===== config.mk =====
export PLATFORM = asap7
export DESIGN_NAME = control_unit_flat
export DESIGN_NICKNAME = d
export VERILOG_FILES = /design/src/rtl/control_unit_if.sv /design/src/rtl/control_unit.sv /design/src/flat_wrapper.sv
export SDC_FILE = /design/constraint.sdc
export NUM_CORES = 1
export LEC_CHECK = 0
export BUFFER_PORTS_ARGS = -buffer_cell BUFx4_ASAP7_75t_R
export CAP_MARGIN = 15
export CORE_MARGIN = 1
export CORE_UTILIZATION = 55
export CORNER = TC
export DETAILED_ROUTE_END_ITERATION = 8
export GPL_ROUTABILITY_DRIVEN = 0
export PLACE_DENSITY_LB_ADDON = 0.1
export SLEW_MARGIN = 20
export SYNTH_ARGS = -nofsm -noshare
export SYNTH_HDL_FRONTEND = slang
export SYNTH_SLANG_ARGS = --single-unit

===== constraint.sdc =====
# times in ps, capacitances in fF
create_clock -name clk -period 460 [get_ports clk]
set_clock_uncertainty 20 [all_clocks]
set_input_delay 92 -clock clk [delete_from_list [all_inputs] [get_ports clk]]
set_output_delay 92 -clock clk [all_outputs]
set_load 1 [all_outputs]

===== src/rtl/control_unit_if.sv =====
// rtl/control_unit_if.sv - fetch handshake and datapath control bundle for control_unit
interface control_unit_if #(
    parameter int WORDSIZE = 64
);
    logic                instr_req;
    logic                instr_valid;
    logic [31:0]         instr_data;
    logic [WORDSIZE-1:0] pc;
    logic [4:0]          ctrl_rf_addr_a;
    logic [4:0]          ctrl_rf_addr_b;
    logic [4:0]          ctrl_rf_write_addr;
    logic                ctrl_rf_write_en;
    logic [11:0]         ctrl_immediate;
    logic                ctrl_mux_0_sel;
    logic                ctrl_mux_1_sel;
    logic                ctrl_mux_2_sel;
    logic [2:0]          ctrl_alu_operation;
    logic                illegal;

    modport master (
        output instr_req, pc, ctrl_rf_addr_a, ctrl_rf_addr_b, ctrl_rf_write_addr,
               ctrl_rf_write_en, ctrl_immediate, ctrl_mux_0_sel, ctrl_mux_1_sel,
               ctrl_mux_2_sel, ctrl_alu_operation, illegal,
        input  instr_valid, instr_data
    );

    modport slave (
        input  instr_req, pc, ctrl_rf_addr_a, ctrl_rf_addr_b, ctrl_rf_write_addr,
               ctrl_rf_write_en, ctrl_immediate, ctrl_mux_0_sel, ctrl_mux_1_sel,
               ctrl_mux_2_sel, ctrl_alu_operation, illegal,
        output instr_valid, instr_data
    );
endinterface


===== src/rtl/control_unit.sv =====
// rtl/control_unit.sv - multi-cycle RV64I subset sequencer; CONTROL_UNIT_PERF_EN adds retired_count
module control_unit #(
    parameter int                WORDSIZE = 64,
    parameter logic [WORDSIZE-1:0] RESET_PC = '0
) (
    input  logic                clk,
    input  logic                rst_n,
`ifdef CONTROL_UNIT_PERF_EN
    output logic [WORDSIZE-1:0] retired_count,
`endif
    control_unit_if.master      bus
);
    typedef enum logic [2:0] {
        S_FETCH, S_DECODE, S_EXEC, S_MEM, S_WB, S_TRAP
    } state_t;

    typedef enum logic [2:0] {
        C_R, C_I, C_LD, C_SD, C_BAD
    } cls_t;

    state_t              state_q, state_d;
    logic [WORDSIZE-1:0] pc_q, pc_d;
    logic [31:0]         ir_q, ir_d;
    logic                illegal_q, illegal_d;
    logic                retire;
    cls_t                cls;
    logic [2:0]          alu_op;

    logic [6:0] opcode;
    logic [2:0] funct3;
    logic [6:0] funct7;

    assign opcode = ir_q[6:0];
    assign funct3 = ir_q[14:12];
    assign funct7 = ir_q[31:25];

    always_comb begin
        cls    = C_BAD;
        alu_op = 3'b000;
        case (opcode)
            7'b0110011: begin
                cls = C_R;
                case ({funct7, funct3})
                    {7'b0000000, 3'b000}: alu_op = 3'b000;
                    {7'b0100000, 3'b000}: alu_op = 3'b001;
                    {7'b0000000, 3'b111}: alu_op = 3'b010;
                    {7'b0000000, 3'b110}: alu_op = 3'b011;
                    {7'b0000000, 3'b100}: alu_op = 3'b100;
                    {7'b0000000, 3'b010}: alu_op = 3'b101;
                    default:              cls    = C_BAD;
                endcase
            end
            7'b0010011: begin
                cls = C_I;
                case (funct3)
                    3'b000:  alu_op = 3'b000;
                    3'b111:  alu_op = 3'b010;
                    3'b110:  alu_op = 3'b011;
                    3'b100:  alu_op = 3'b100;
                    3'b010:  alu_op = 3'b101;
                    default: cls    = C_BAD;
                endcase
            end
            7'b0000011: if (funct3 == 3'b011) cls = C_LD;
            7'b0100011: if (funct3 == 3'b011) cls = C_SD;
            default:    cls = C_BAD;
        endcase
        // Unsupported encodings must not leak a stale ALU op into the datapath.
        if (cls == C_BAD) alu_op = 3'b000;
    end

    always_comb begin
        bus.instr_req          = (state_q == S_FETCH);
        bus.pc                 = pc_q;
        bus.illegal            = illegal_q;
        bus.ctrl_rf_addr_a     = ir_q[19:15];
        bus.ctrl_rf_addr_b     = ir_q[24:20];
        bus.ctrl_rf_write_addr = ir_q[11:7];
        bus.ctrl_alu_operation = alu_op;
        bus.ctrl_mux_0_sel     = (cls == C_I) || (cls == C_LD) || (cls == C_SD);
        case (cls)
            C_I, C_LD: bus.ctrl_immediate = ir_q[31:20];
            C_SD:      bus.ctrl_immediate = {ir_q[31:25], ir_q[11:7]};
            default:   bus.ctrl_immediate = 12'h000;
        endcase
        // Writes to x0 are dropped here; sequencing is unaffected.
        bus.ctrl_rf_write_en = (ir_q[11:7] != 5'd0) &&
                               (((state_q == S_EXEC) && ((cls == C_R) || (cls == C_I))) ||
                                (state_q == S_WB));
        bus.ctrl_mux_1_sel   = (state_q == S_WB);
        bus.ctrl_mux_2_sel   = (state_q == S_MEM) && (cls == C_SD);
    end

    always_comb begin
        state_d   = state_q;
        pc_d      = pc_q;
        ir_d      = ir_q;
        illegal_d = illegal_q;
        retire    = 1'b0;
        case (state_q)
            S_FETCH: begin
                if (bus.instr_valid) begin
                    ir_d    = bus.instr_data;
                    state_d = S_DECODE;
                end
            end
            S_DECODE: begin
                if (cls == C_BAD) begin
                    illegal_d = 1'b1;
                    state_d   = S_TRAP;
                end else begin
                    state_d = S_EXEC;
                end
            end
            S_EXEC:  if ((cls == C_LD) || (cls == C_SD)) state_d = S_MEM;
                     else retire = 1'b1;
            S_MEM:   if (cls == C_SD) retire = 1'b1;
                     else state_d = S_WB;
            S_WB:    retire = 1'b1;
            S_TRAP:  state_d = S_TRAP;
            default: state_d = S_FETCH;
        endcase
        if (retire) begin
            pc_d    = pc_q + WORDSIZE'(4);
            state_d = S_FETCH;
        end
    end

    always_ff @(posedge clk) begin
        if (!rst_n) begin
            state_q   <= S_FETCH;
            pc_q      <= RESET_PC;
            ir_q      <= '0;
            illegal_q <= 1'b0;
        end else begin
            state_q   <= state_d;
            pc_q      <= pc_d;
            ir_q      <= ir_d;
            illegal_q <= illegal_d;
        end
    end

`ifdef CONTROL_UNIT_PERF_EN
    logic [WORDSIZE-1:0] retired_q, retired_d;

    always_comb begin
        retired_d = retired_q;
        if (retire) retired_d = retired_q + WORDSIZE'(1);
    end

    always_ff @(posedge clk) begin
        if (!rst_n) retired_q <= '0;
        else        retired_q <= retired_d;
    end

    assign retired_count = retired_q;
`endif
endmodule


===== src/flat_wrapper.sv =====
// flat-port wrapper written by rule: the top's interface ports become plain ports
module control_unit_flat 
#(
    parameter int                WORDSIZE = 64,
    parameter logic [WORDSIZE-1:0] RESET_PC = '0
)
  (clk, rst_n, bus_instr_req, bus_pc, bus_ctrl_rf_addr_a, bus_ctrl_rf_addr_b, bus_ctrl_rf_write_addr, bus_ctrl_rf_write_en, bus_ctrl_immediate, bus_ctrl_mux_0_sel, bus_ctrl_mux_1_sel, bus_ctrl_mux_2_sel, bus_ctrl_alu_operation, bus_illegal, bus_instr_valid, bus_instr_data);
  control_unit_if #(.WORDSIZE(WORDSIZE)) bus_i ();
  input  logic clk;
  input  logic rst_n;
  output wire logic [$bits(bus_i.instr_req)-1:0] bus_instr_req;
  output wire logic [$bits(bus_i.pc)-1:0] bus_pc;
  output wire logic [$bits(bus_i.ctrl_rf_addr_a)-1:0] bus_ctrl_rf_addr_a;
  output wire logic [$bits(bus_i.ctrl_rf_addr_b)-1:0] bus_ctrl_rf_addr_b;
  output wire logic [$bits(bus_i.ctrl_rf_write_addr)-1:0] bus_ctrl_rf_write_addr;
  output wire logic [$bits(bus_i.ctrl_rf_write_en)-1:0] bus_ctrl_rf_write_en;
  output wire logic [$bits(bus_i.ctrl_immediate)-1:0] bus_ctrl_immediate;
  output wire logic [$bits(bus_i.ctrl_mux_0_sel)-1:0] bus_ctrl_mux_0_sel;
  output wire logic [$bits(bus_i.ctrl_mux_1_sel)-1:0] bus_ctrl_mux_1_sel;
  output wire logic [$bits(bus_i.ctrl_mux_2_sel)-1:0] bus_ctrl_mux_2_sel;
  output wire logic [$bits(bus_i.ctrl_alu_operation)-1:0] bus_ctrl_alu_operation;
  output wire logic [$bits(bus_i.illegal)-1:0] bus_illegal;
  input wire logic [$bits(bus_i.instr_valid)-1:0] bus_instr_valid;
  input wire logic [$bits(bus_i.instr_data)-1:0] bus_instr_data;
  assign bus_instr_req = bus_i.instr_req;
  assign bus_pc = bus_i.pc;
  assign bus_ctrl_rf_addr_a = bus_i.ctrl_rf_addr_a;
  assign bus_ctrl_rf_addr_b = bus_i.ctrl_rf_addr_b;
  assign bus_ctrl_rf_write_addr = bus_i.ctrl_rf_write_addr;
  assign bus_ctrl_rf_write_en = bus_i.ctrl_rf_write_en;
  assign bus_ctrl_immediate = bus_i.ctrl_immediate;
  assign bus_ctrl_mux_0_sel = bus_i.ctrl_mux_0_sel;
  assign bus_ctrl_mux_1_sel = bus_i.ctrl_mux_1_sel;
  assign bus_ctrl_mux_2_sel = bus_i.ctrl_mux_2_sel;
  assign bus_ctrl_alu_operation = bus_i.ctrl_alu_operation;
  assign bus_illegal = bus_i.illegal;
  assign bus_i.instr_valid = bus_instr_valid;
  assign bus_i.instr_data = bus_instr_data;
  control_unit #(.WORDSIZE(WORDSIZE), .RESET_PC(RESET_PC)) u_core (.clk(clk), .rst_n(rst_n), .bus(bus_i));
endmodule

==> results.md, run 1 <==
- Num rows: 44
- Reg2reg end: u_core.bus.pc[52]
- Area share of the largest cell type after synthesis: 0.348
- CTS tree: built
- DP HPWL: 1360 um
- Max_slew headroom: 0.560
- Total negative slack: 0 ps
- Post-layout util: 0.675
- DIE WIDTH: 14.2 um
- Compound-cell area share of the yosys netlist: 0.221
- Diode count: 0
- Dominant cells by area after synthesis: DFFHQNx1 35%, AO21x1 6.1%, OA211x2 5.8%
- Die Height: 14.2 um
- Area share of fa/ha/maj cells after synthesis: 0
- Final Cell Area: 97.4 um^2
- Avg Synthesized Cell Area: 0.119 um^2
- CTS clk-pin slew, worst paths: 31 ps
- Maximum clock rate: 2230 MHz
- Worst Hold End: u_core.ir_q[5]
- CP Max Fanout: 7
- Post-route ant nets: 0
- Clock sinks: 98
- WL final: 1820 um
- Most common cell after layout, fill and taps aside: BUFx4
- Port Buf Inserts: 132
- Worst hold path class: primary input to flop
- CTS buffer count: 9
- Simple-gate share of the synthesized area: 0.298
- Number of distinct library cells after synthesis: 34
- Vias/cell: 7.59
- Most frequent cells in the layout: 141 x BUFx4, 100 x INVx1, 97 x DFFHQNx1
- CP Data Required Time: 348 ps
- TritonRoute pass-1 iters: 3
- Via count: 6669
- FF-to-FF setup slack: 39 ps
- Number of global-route vias before repair: 6143
- Core box area: 144 um^2
- Cell area after synthesis: 82.1 um^2
- Worst skew pair latency: 68 ps
- Area post-placement: 94.6 um^2
- Iter 0 DRT Violations: 140
- Nets: 821
- Post-CTS Hold Buffers: 0
- Min Hold Slack: 38.2 ps
- Measured slew at the worst slew-check pin: 141 ps
- Crit share post-route: 0.974
- Critical path arrival: 336 ps
- Setup violators final: 0
- Critical Path End Type: primary output
- Worst Reg-to-Reg Cells: 6
- Final hold viol count: 0
- RSZ-0062 raised after global routing: no
- R2R Path Start: u_core.bus.pc[21]
- Pre-CTS setup slack: 51.0 ps
- Fin. max-slew vios: 0
- VDD IR max: 2420 uV
- Drt wl/cell: 2.07 um
- Largest family of logic cells by synthesized area: simple AND/OR/NAND/NOR gates
- Worst Hold Depth: 2
- First-pass GRT wire length: 2870 um
- Clk buf depth: 2
- Die area: 202 um^2
- Worst hold start: bus_instr_data[5]
- Xor and xnor fraction of the mapped netlist area: 0.0273
- # DRC: 0
- CP Launch Type: flop
- Pwr dens: 5530 nW/um^2
- Initial core utilization: 0.569
- CTS Root Cell: BUFx4
- Syn Inst Count: 689
- Synthesis-stage register bit count: 98
- Final WS setup: 11.8 ps
- Max-cap violation count: 0
- Crit Path Category: flop to primary output
- Share of cells above drive strength 1: 0.372
- Grt ovf: 0
- Total GRT Usage: 0.110
- Ports: 135
- Synth area leader: DFFHQNx1
- Sequential area share after synthesis: 0.348
- Synth Warn #: 1
- H-Tree Level Count: 3
- Post-layout min period: 448 ps
- Leak: 98.6 nW
- Outcome: finished, final reports clean
- Largest net degree at the start of global routing: 57
- Area added between synthesis and finish: 18.7%
[critical path, stage by stage, from the launching register on]
cell,delay (ps)
DFFHQNx1,76
INVx1,29
AND4x1,48
OAI21x1,18
INVx1,27
AND3x1,28
OR2x2,20
BUFx4,23
[cells in the mapped netlist]
| cell type | n |
|---|---|
| AND3x1 | 30 |
| DFFHQNx1 | 98 |
| OR2x2 | 20 |
| OR3x1 | 48 |
| OA21x2 | 13 |
| AO31x2 | 2 |
| AO21x2 | 1 |
| AND4x1 | 12 |
| NOR2x1 | 31 |
| NAND3x1 | 1 |
| OR5x1 | 11 |
| AND2x2 | 33 |
| BUFx6f | 1 |
| XNOR2x2 | 13 |
| OR4x1 | 44 |
| XOR2x2 | 1 |
| AOI21x1 | 13 |
| TIELOx1 | 1 |
| OA33x2 | 1 |
| AO32x1 | 4 |
| NOR3x1 | 4 |
| BUFx2 | 55 |
| AO21x1 | 57 |
| OAI21x1 | 16 |
| OR3x2 | 1 |
| AOI211x1 | 2 |
| AO211x2 | 3 |
| INVx1 | 100 |
| OA31x2 | 6 |
| AND5x1 | 10 |
| AO22x1 | 1 |
| BUFx3 | 1 |
| NAND2x1 | 14 |
| OA211x2 | 41 |
[where the power goes]
part | leakage [nW] | switching (mW) | total [mW] | internal, mW
combinational | 73.2 | 0.0332 | 0.0710 | 0.0378
clock | 3.64 | 0.0904 | 0.198 | 0.107
sequential | 21.7 | 0.00783 | 0.270 | 0.262
[routing by layer]
| layer | GRT usage | vias up | routed length, um |
|---|---|---|---|
| M4 | 0.0563 | 77 | 211 |
| M1 | - | 2589 | - |
| M6 | 0 | 0 | 0 |
| M7 | 0 | - | 0 |
| M2 | 0.226 | 3564 | 651 |
| M3 | 0.228 | 439 | 905 |
| M5 | 0.0245 | 0 | 48 |
[repair_timing]
item / CTS / global route
setup endpoints to repair: 7 / 0
setup buffers: 2 / 0
gates resized for setup: 1 / 0
[worst max path at each step]
stage | startpoint | to | cells after the start
6_report | u_core.ir_q[13] | bus_ctrl_immediate[2] | 7
5_1_grt | u_core.ir_q[5] | bus_ctrl_rf_write_en | 7
4_1_cts | u_core.ir_q[5] | bus_ctrl_rf_write_en | 7
3_5_place_dp | u_core.bus.pc[23] | u_core.bus.pc[60] | 6
3_3_place_gp | u_core.bus.pc[23] | u_core.bus.pc[52] | 6
2_1_floorplan | u_core.bus.pc[23] | u_core.bus.pc[60] | 7
[layout make-up]
type                            instances  area, um^2
Tie cell                                2      0.0875
Clock inverter                          2       0.219
Tap cell                               88        2.57
Fill cell                             785        46.9
Timing Repair Buffer                  142        14.3
Multi-Input combinational cell        433        44.9
Sequential cell                        98        28.6
Clock buffer                           14        2.38
Inverter                              100        4.37
[flip-flops by register name (all words and copies together), names as in the netlist]
signal,count
u_core.bus.pc,62
u_core.ir_q,32
u_core.state_q,3
u_core.bus.illegal,1
[cells by family (layout without fill, tap and decap cells)]
group	Yosys count	after routing
flops	98	98
xor+xnor	14	14
compound gates	160	160
simple gates	259	259
other cells	1	2
buf+inv	157	258
[through the flow]
stage,std cells,total power [mW]
after detailed placement,861,0.352
after global placement,861,0.351
after global routing,879,0.551
final,879,0.539
after CTS,879,0.540
after floorplan,690,0.336
No activity file was read; power rests on OpenSTA's default activity.
==> inputs of run 2 (changes only) <==
--- a/config.mk
+++ b/config.mk
@@ -5,13 +5,13 @@
 export SDC_FILE = /design/constraint.sdc
 export NUM_CORES = 1
 export LEC_CHECK = 0
+export ABC_AREA = 1
 export BUFFER_PORTS_ARGS = -buffer_cell BUFx4_ASAP7_75t_R
 export CAP_MARGIN = 15
 export CORE_MARGIN = 1
 export CORE_UTILIZATION = 55
 export CORNER = TC
 export DETAILED_ROUTE_END_ITERATION = 8
-export GPL_ROUTABILITY_DRIVEN = 0
 export PLACE_DENSITY_LB_ADDON = 0.1
 export SLEW_MARGIN = 20
 export SYNTH_ARGS = -nofsm -noshare
==> results.md, run 2 <==
- CTS clk-pin slew, worst paths: 29 ps
- P_int: 0.413 mW
- Synth area leader: DFFHQNx1
- Nets: 945
- CP Max Fanout: 3
- CTS tree: built
- Max_slew headroom: 0.629
- CTS buffer count: 9
- DP HPWL: 1590 um
- # DRC: 0
- Final hold viol count: 0
- Synth Warn #: 1
- Die Height: 15.0 um
- NetSw: 0.153 mW
- Largest net degree at the start of global routing: 59
- Most frequent cell after synthesis: INVx1
- Worst hold path class: flop to flop
- Clock power share: 0.318
- Setup violators final: 0
- Final Cell Area: 109 um^2
- Leak: 103 nW
- Area added between synthesis and finish: 17.5%
- Clock sinks: 98
- CP Launch Type: flop
- Dominant cells by area after synthesis: DFFHQNx1 31%, NAND2x1 9.4%, NOR2x1 8.0%
- Initial core utilization: 0.566
- Area post-placement: 106 um^2
- First-pass GRT wire length: 3210 um
- Critical path arrival: 336 ps
- Net Sw Frac: 0.271
- Most frequent cells in the layout: 141 x BUFx4, 122 x INVx1, 100 x NAND2x1
- Post-layout min period: 448 ps
- Pwr dens: 5180 nW/um^2
- Dominant synthesized flop cell: DFFHQNx1
- H-Tree Level Count: 3
- Final WS setup: 12.3 ps
- WL final: 2020 um
- Max FFs per register: 62
- Num rows: 47
- Area share of the largest cell type after synthesis: 0.307
- Iter 0 DRT Violations: 132
- Number of distinct library cells after synthesis: 31
- Syn Inst Count: 796
- Crit share post-route: 0.973
- Fin. max-slew vios: 0
- DIE WIDTH: 15.0 um
- Ports: 135
- Die area: 225 um^2
- Pre-CTS setup slack: 44.6 ps
- Clk buf depth: 2
- CTS Root Cell: BUFx4
- Total negative slack: 0 ps
- FF-to-FF setup slack: 58 ps
- Outcome: finished, final reports clean
- Crit Path Category: flop to primary output
- Drt wl/cell: 2.00 um
- Vias/cell: 6.97
- TritonRoute pass-1 iters: 4
- Worst skew pair latency: 67 ps
- Cell area after synthesis: 93.1 um^2
- Most common cell after layout, fill and taps aside: BUFx4
- Comb power frac: 0.181
- Core box area: 164 um^2
- Diode count: 0
- Grt ovf: 0
- Async SR Flop Fraction: 0
- Power, Total: 0.566 mW
- Synthesis-stage register bit count: 98
- Measured slew at the worst slew-check pin: 119 ps
- Post-route ant nets: 0
- Final GP Congestion: 0.568
- Total GRT Usage: 0.109
- Number of global-route vias before repair: 6786
- Port Buf Inserts: 132
- Max-cap violation count: 0
- Via count: 7031
- Share of cells above drive strength 1: 0.319
- Synth top cells by count: 122 x INVx1, 100 x NAND2x1, 98 x DFFHQNx1, 85 x NOR2x1, 47 x AND2x2
- CP Data Required Time: 348 ps
- Sequential area share after synthesis: 0.307
- VDD IR max: 2610 uV
- Post-CTS Hold Buffers: 0
- Post-layout util: 0.665
- Sequential share of power: 0.501
- Avg Synthesized Cell Area: 0.117 um^2
- Maximum clock rate: 2230 MHz
- Critical Path End Type: primary output
## run 2: cell types whose count changed after synthesis, sizes merged, moves of 15 or more
cell   previous run  this run
AND3             30        45
AO21             58        23
AOI21            13        33
INV             100       125
NAND2            14       107
NAND3             1        34
NOR2             31        96
OR2              20         0
OR3              49         7
OR4              44         6
## run 2: critical path, cell delays in order, from the launching register on
cell and delay (ps):
DFFHQNx1 68, NAND2x1 15, NOR2x1 19, AND2x2 27, AND4x1 35, NOR2x1 19
AOI21x1 19, INVx1 23, AOI21x1 16, BUFx4 26
## run 2: cells by family (layout without fill, tap and decap cells)
kind of cell,count (synthesis),after routing,share of synthesized area
AO/OA/AOI/OAI,148,148,0.177
AND/OR/NAND/NOR,376,376,0.409
flip-flops,98,98,0.307
buffers and inverters,169,287,0.0991
XOR/XNOR,4,4,0.00689
other,1,2,0.000470
## run 2: final timing paths
path,endpoint,cells past startpoint,startpoint
hold reg to reg,u_core.bus.illegal,1,u_core.bus.illegal
setup / recovery,bus_ctrl_rf_write_en,9,u_core.ir_q[28]
setup reg to reg,u_core.bus.pc[8],11,u_core.ir_q[12]
hold / removal,u_core.bus.illegal,1,u_core.bus.illegal
## run 2: layer usage
metal	routed length, um	global-route usage	vias to the layer above
M4	216	0.0412	71
M2	770	0.241	3785
M7	0	0	-
M1	-	-	2793
M5	70	0.0322	0
M3	965	0.216	382
M6	0	0	0
## run 2: power by group through the flow
stage	Combinational, mW	Clock, mW	Sequential (mW)
after floorplan	0.0824	0	0.292
final	0.103	0.180	0.284
after CTS	0.0998	0.181	0.284
after global placement	0.0966	0	0.295
after detailed placement	0.0978	0	0.295
after global routing	0.107	0.188	0.285
## run 2: final cells by class
class                      count  area (um^2)
tie                            2       0.0875
multi-input combinational    528         55.3
tap                           94         2.74
inverter                     125         5.55
clock buffer                  15         2.20
fill                         905         55.1
sequential                    98         28.6
clock inverter                 1       0.0729
timing repair buffer         146         14.8
## run 2: per-stage QoR
stage	hold WS [ps]	std cells
CTS	35.8	1004
detailed placement	35.8	986
floorplan	32.2	797
finish	35.5	1009
global route	35.6	1009
global placement	34.1	986
## run 2: what timing repair did
action / 4_1_cts / 5_1_grt
resized for setup: 2 / 3
pin swaps: 2 / 2
setup buffers: 2 / 5
setup endpoints to repair: 13 / 13
==> inputs of run 3 (changes only) <==
--- a/config.mk
+++ b/config.mk
@@ -9,9 +9,10 @@
 export BUFFER_PORTS_ARGS = -buffer_cell BUFx4_ASAP7_75t_R
 export CAP_MARGIN = 15
 export CORE_MARGIN = 1
-export CORE_UTILIZATION = 55
+export CORE_UTILIZATION = 52
 export CORNER = TC
 export DETAILED_ROUTE_END_ITERATION = 8
+export GPL_ROUTABILITY_DRIVEN = 0
 export PLACE_DENSITY_LB_ADDON = 0.1
 export SLEW_MARGIN = 20
 export SYNTH_ARGS = -nofsm -noshare
==> constraint.sdc (replaced) <==
# times in ps, capacitances in fF
create_clock -name clk -period 364 [get_ports clk]
set_clock_uncertainty 20 [all_clocks]
set_input_delay 72.8 -clock clk [delete_from_list [all_inputs] [get_ports clk]]
set_output_delay 72.8 -clock clk [all_outputs]
set_load 1 [all_outputs]
==> results.md, run 3 (synthesized netlist as in run 2, its figures left out) <==
- Pre-CTS setup slack: 2.20 ps
- Crit Path Category: flop to primary output
- Final Cell Area: 115 um^2
- Worst hold path class: primary input to flop
- Critical path arrival: 309 ps
- Vias/cell: 6.85
- CTS tree: built
- Register Area: 28.6 um^2
- Die Height: 15.4 um
- Nets: 993
- Core box area: 176 um^2
- Port Buf Inserts: 132
- CP max stage delay: 57 ps
- CTS buffer count: 9
- Worst Hold Depth: 2
- Reg2reg end: u_core.bus.pc[9]
- Fillcell total: 959
- Routed length on M2: 793 um
- Fin. max-slew vios: 0
- WL final: 2120 um
- First-pass GRT wire length: 3300 um
- H-Tree Level Count: 3
- Maximum clock rate: 2490 MHz
- # DRC: 0
- Crit path cell chain: AND2x2, NAND3x1, NOR2x1, BUFx3, NAND2x2, BUFx3, INVx2, AO32x1, BUFx4f
- RSZ-0062 raised after global routing: yes
- Max_slew headroom: 0.606
- Worst Reg-to-Reg Cells: 12
- Pwr dens: 6220 nW/um^2
- Initial core utilization: 0.528
- Crit path top cell by count: BUFx3
- Clock sinks: 98
- Setup violators final: 19
- Most frequent cells in the layout: 124 x BUFx4, 119 x INVx1, 97 x NAND2x1, 97 x DFFHQNx1, 83 x NOR2x1
- M3 wire length: 1040 um
- DIE WIDTH: 15.4 um
- DP HPWL: 1640 um
- Post-layout min period: 401 ps
- Share of cells above drive strength 1: 0.360
- Measured slew at the worst slew-check pin: 126 ps
- Worst Hold End: u_core.ir_q[14]
- Max FFs per register: 62
- Detail Route M4 WL: 211 um
- Num rows: 49
- Max-cap violation count: 0
- Via count: 7263
- Diode count: 0
- Clk buf depth: 2
- FF-to-FF setup slack: -1 ps
- Worst skew pair latency: 67 ps
- CTS clk-pin slew, worst paths: 30 ps
- CP Max Fanout: 3
- Area of the multi-input gates: 56.3 um^2
- Leak: 116 nW
- Number of global-route vias before repair: 6989
- Worst hold start: bus_instr_data[14]
- Total GRT Usage: 0.109
- Crit share post-route: 1.10
- Drt wl/cell: 2.00 um
- Most common cell after layout, fill and taps aside: BUFx4
- Ports: 135
- CP Data Required Time: 271 ps
- R2R Path Start: u_core.ir_q[14]
- TritonRoute pass-1 iters: 3
- CTS Root Cell: BUFx4
- Area post-placement: 108 um^2
- Outcome: complete, but fails checks
- Area added between synthesis and finish: 23.9%
- Grt ovf: 0
- Iter 0 DRT Violations: 144
- Post-route ant nets: 0
- CP Launch Type: flop
- Violated checks: setup timing
- Critical Path End Type: primary output
- Slowest-stage cell, CP: DFFHQNx1
- VDD IR max: 2620 uV
- Crit. Startpoint: u_core.ir_q[3]
- Die area: 237 um^2
- Final WS setup: -37.5 ps
- Largest net degree at the start of global routing: 65
- Inst Count DP: 1007
- Final non-filler cell total: 1061
- Final hold viol count: 0
==> run 3: per-stage QoR <==
step / hold WS (ps) / TNS, ps / total power [mW] / util
floorplan: 32.2 / 0 / 0.473 / -
global placement: 34.2 / 0 / 0.502 / 0.613
global route: 15.4 / -925 / 0.737 / 0.654
finish: 20.9 / -570 / 0.718 / 0.654
CTS: 17.8 / -583 / 0.710 / 0.637
detailed placement: 34.8 / 0 / 0.503 / 0.613
==> run 3: how the worst max path moves through the flow <==
stage | to | slack (ps)
6_report | bus_ctrl_alu_operation[1] | -37
2_1_floorplan | bus_ctrl_immediate[3] | 20
4_1_cts | bus_ctrl_rf_write_en | -44
3_5_place_dp | bus_ctrl_immediate[0] | 2
5_1_grt | bus_ctrl_rf_write_en | -54
3_3_place_gp | bus_ctrl_immediate[2] | 9
==> run 3: what timing repair did <==
item	4_1_cts	5_1_grt
hold buffers	0	0
setup endpoints to repair	19	53
gates cloned	1	0
setup buffers	14	23
gates resized for setup	32	19
hold endpoints to repair	0	0
pin swaps	25	23
==> run 3: layout make-up <==
| cell class | instances | share of cell area |
|---|---|---|
| inverters | 125 | 0.0485 |
| clock buffers | 14 | 0.0166 |
| repair buffers | 193 | 0.173 |
| flip-flops and latches | 98 | 0.248 |
| well taps | 98 | 0.0248 |
| clock inverters | 2 | 0.00126 |
| tie cells | 2 | 0.000758 |
| multi-input cells | 529 | 0.488 |
==> run 3: report_power, final <==
part	internal [mW]	switching, mW
clock	0.101	0.111
sequential	0.340	0.0151
combinational	0.0766	0.0737
==> run 3: layer usage <==
| layer | up-vias | part of all wire | track usage |
|---|---|---|---|
| M3 | 397 | 0.49 | 0.225 |
| M7 | - | 0 | 0 |
| M5 | 0 | 0.032 | 0.0299 |
| M4 | 72 | 0.10 | 0.0406 |
| M1 | 2890 | - | - |
| M6 | 0 | 0 | 0 |
| M2 | 3904 | 0.37 | 0.234 |
==> run 3: critical path: cells and delay by family (launching register included) <==
| kind | cells | cell delay, ps |
|---|---|---|
| simple gates | 4 | 77 |
| buf+inv | 4 | 74 |
| flops | 1 | 57 |
| compound gates | 1 | 34 |
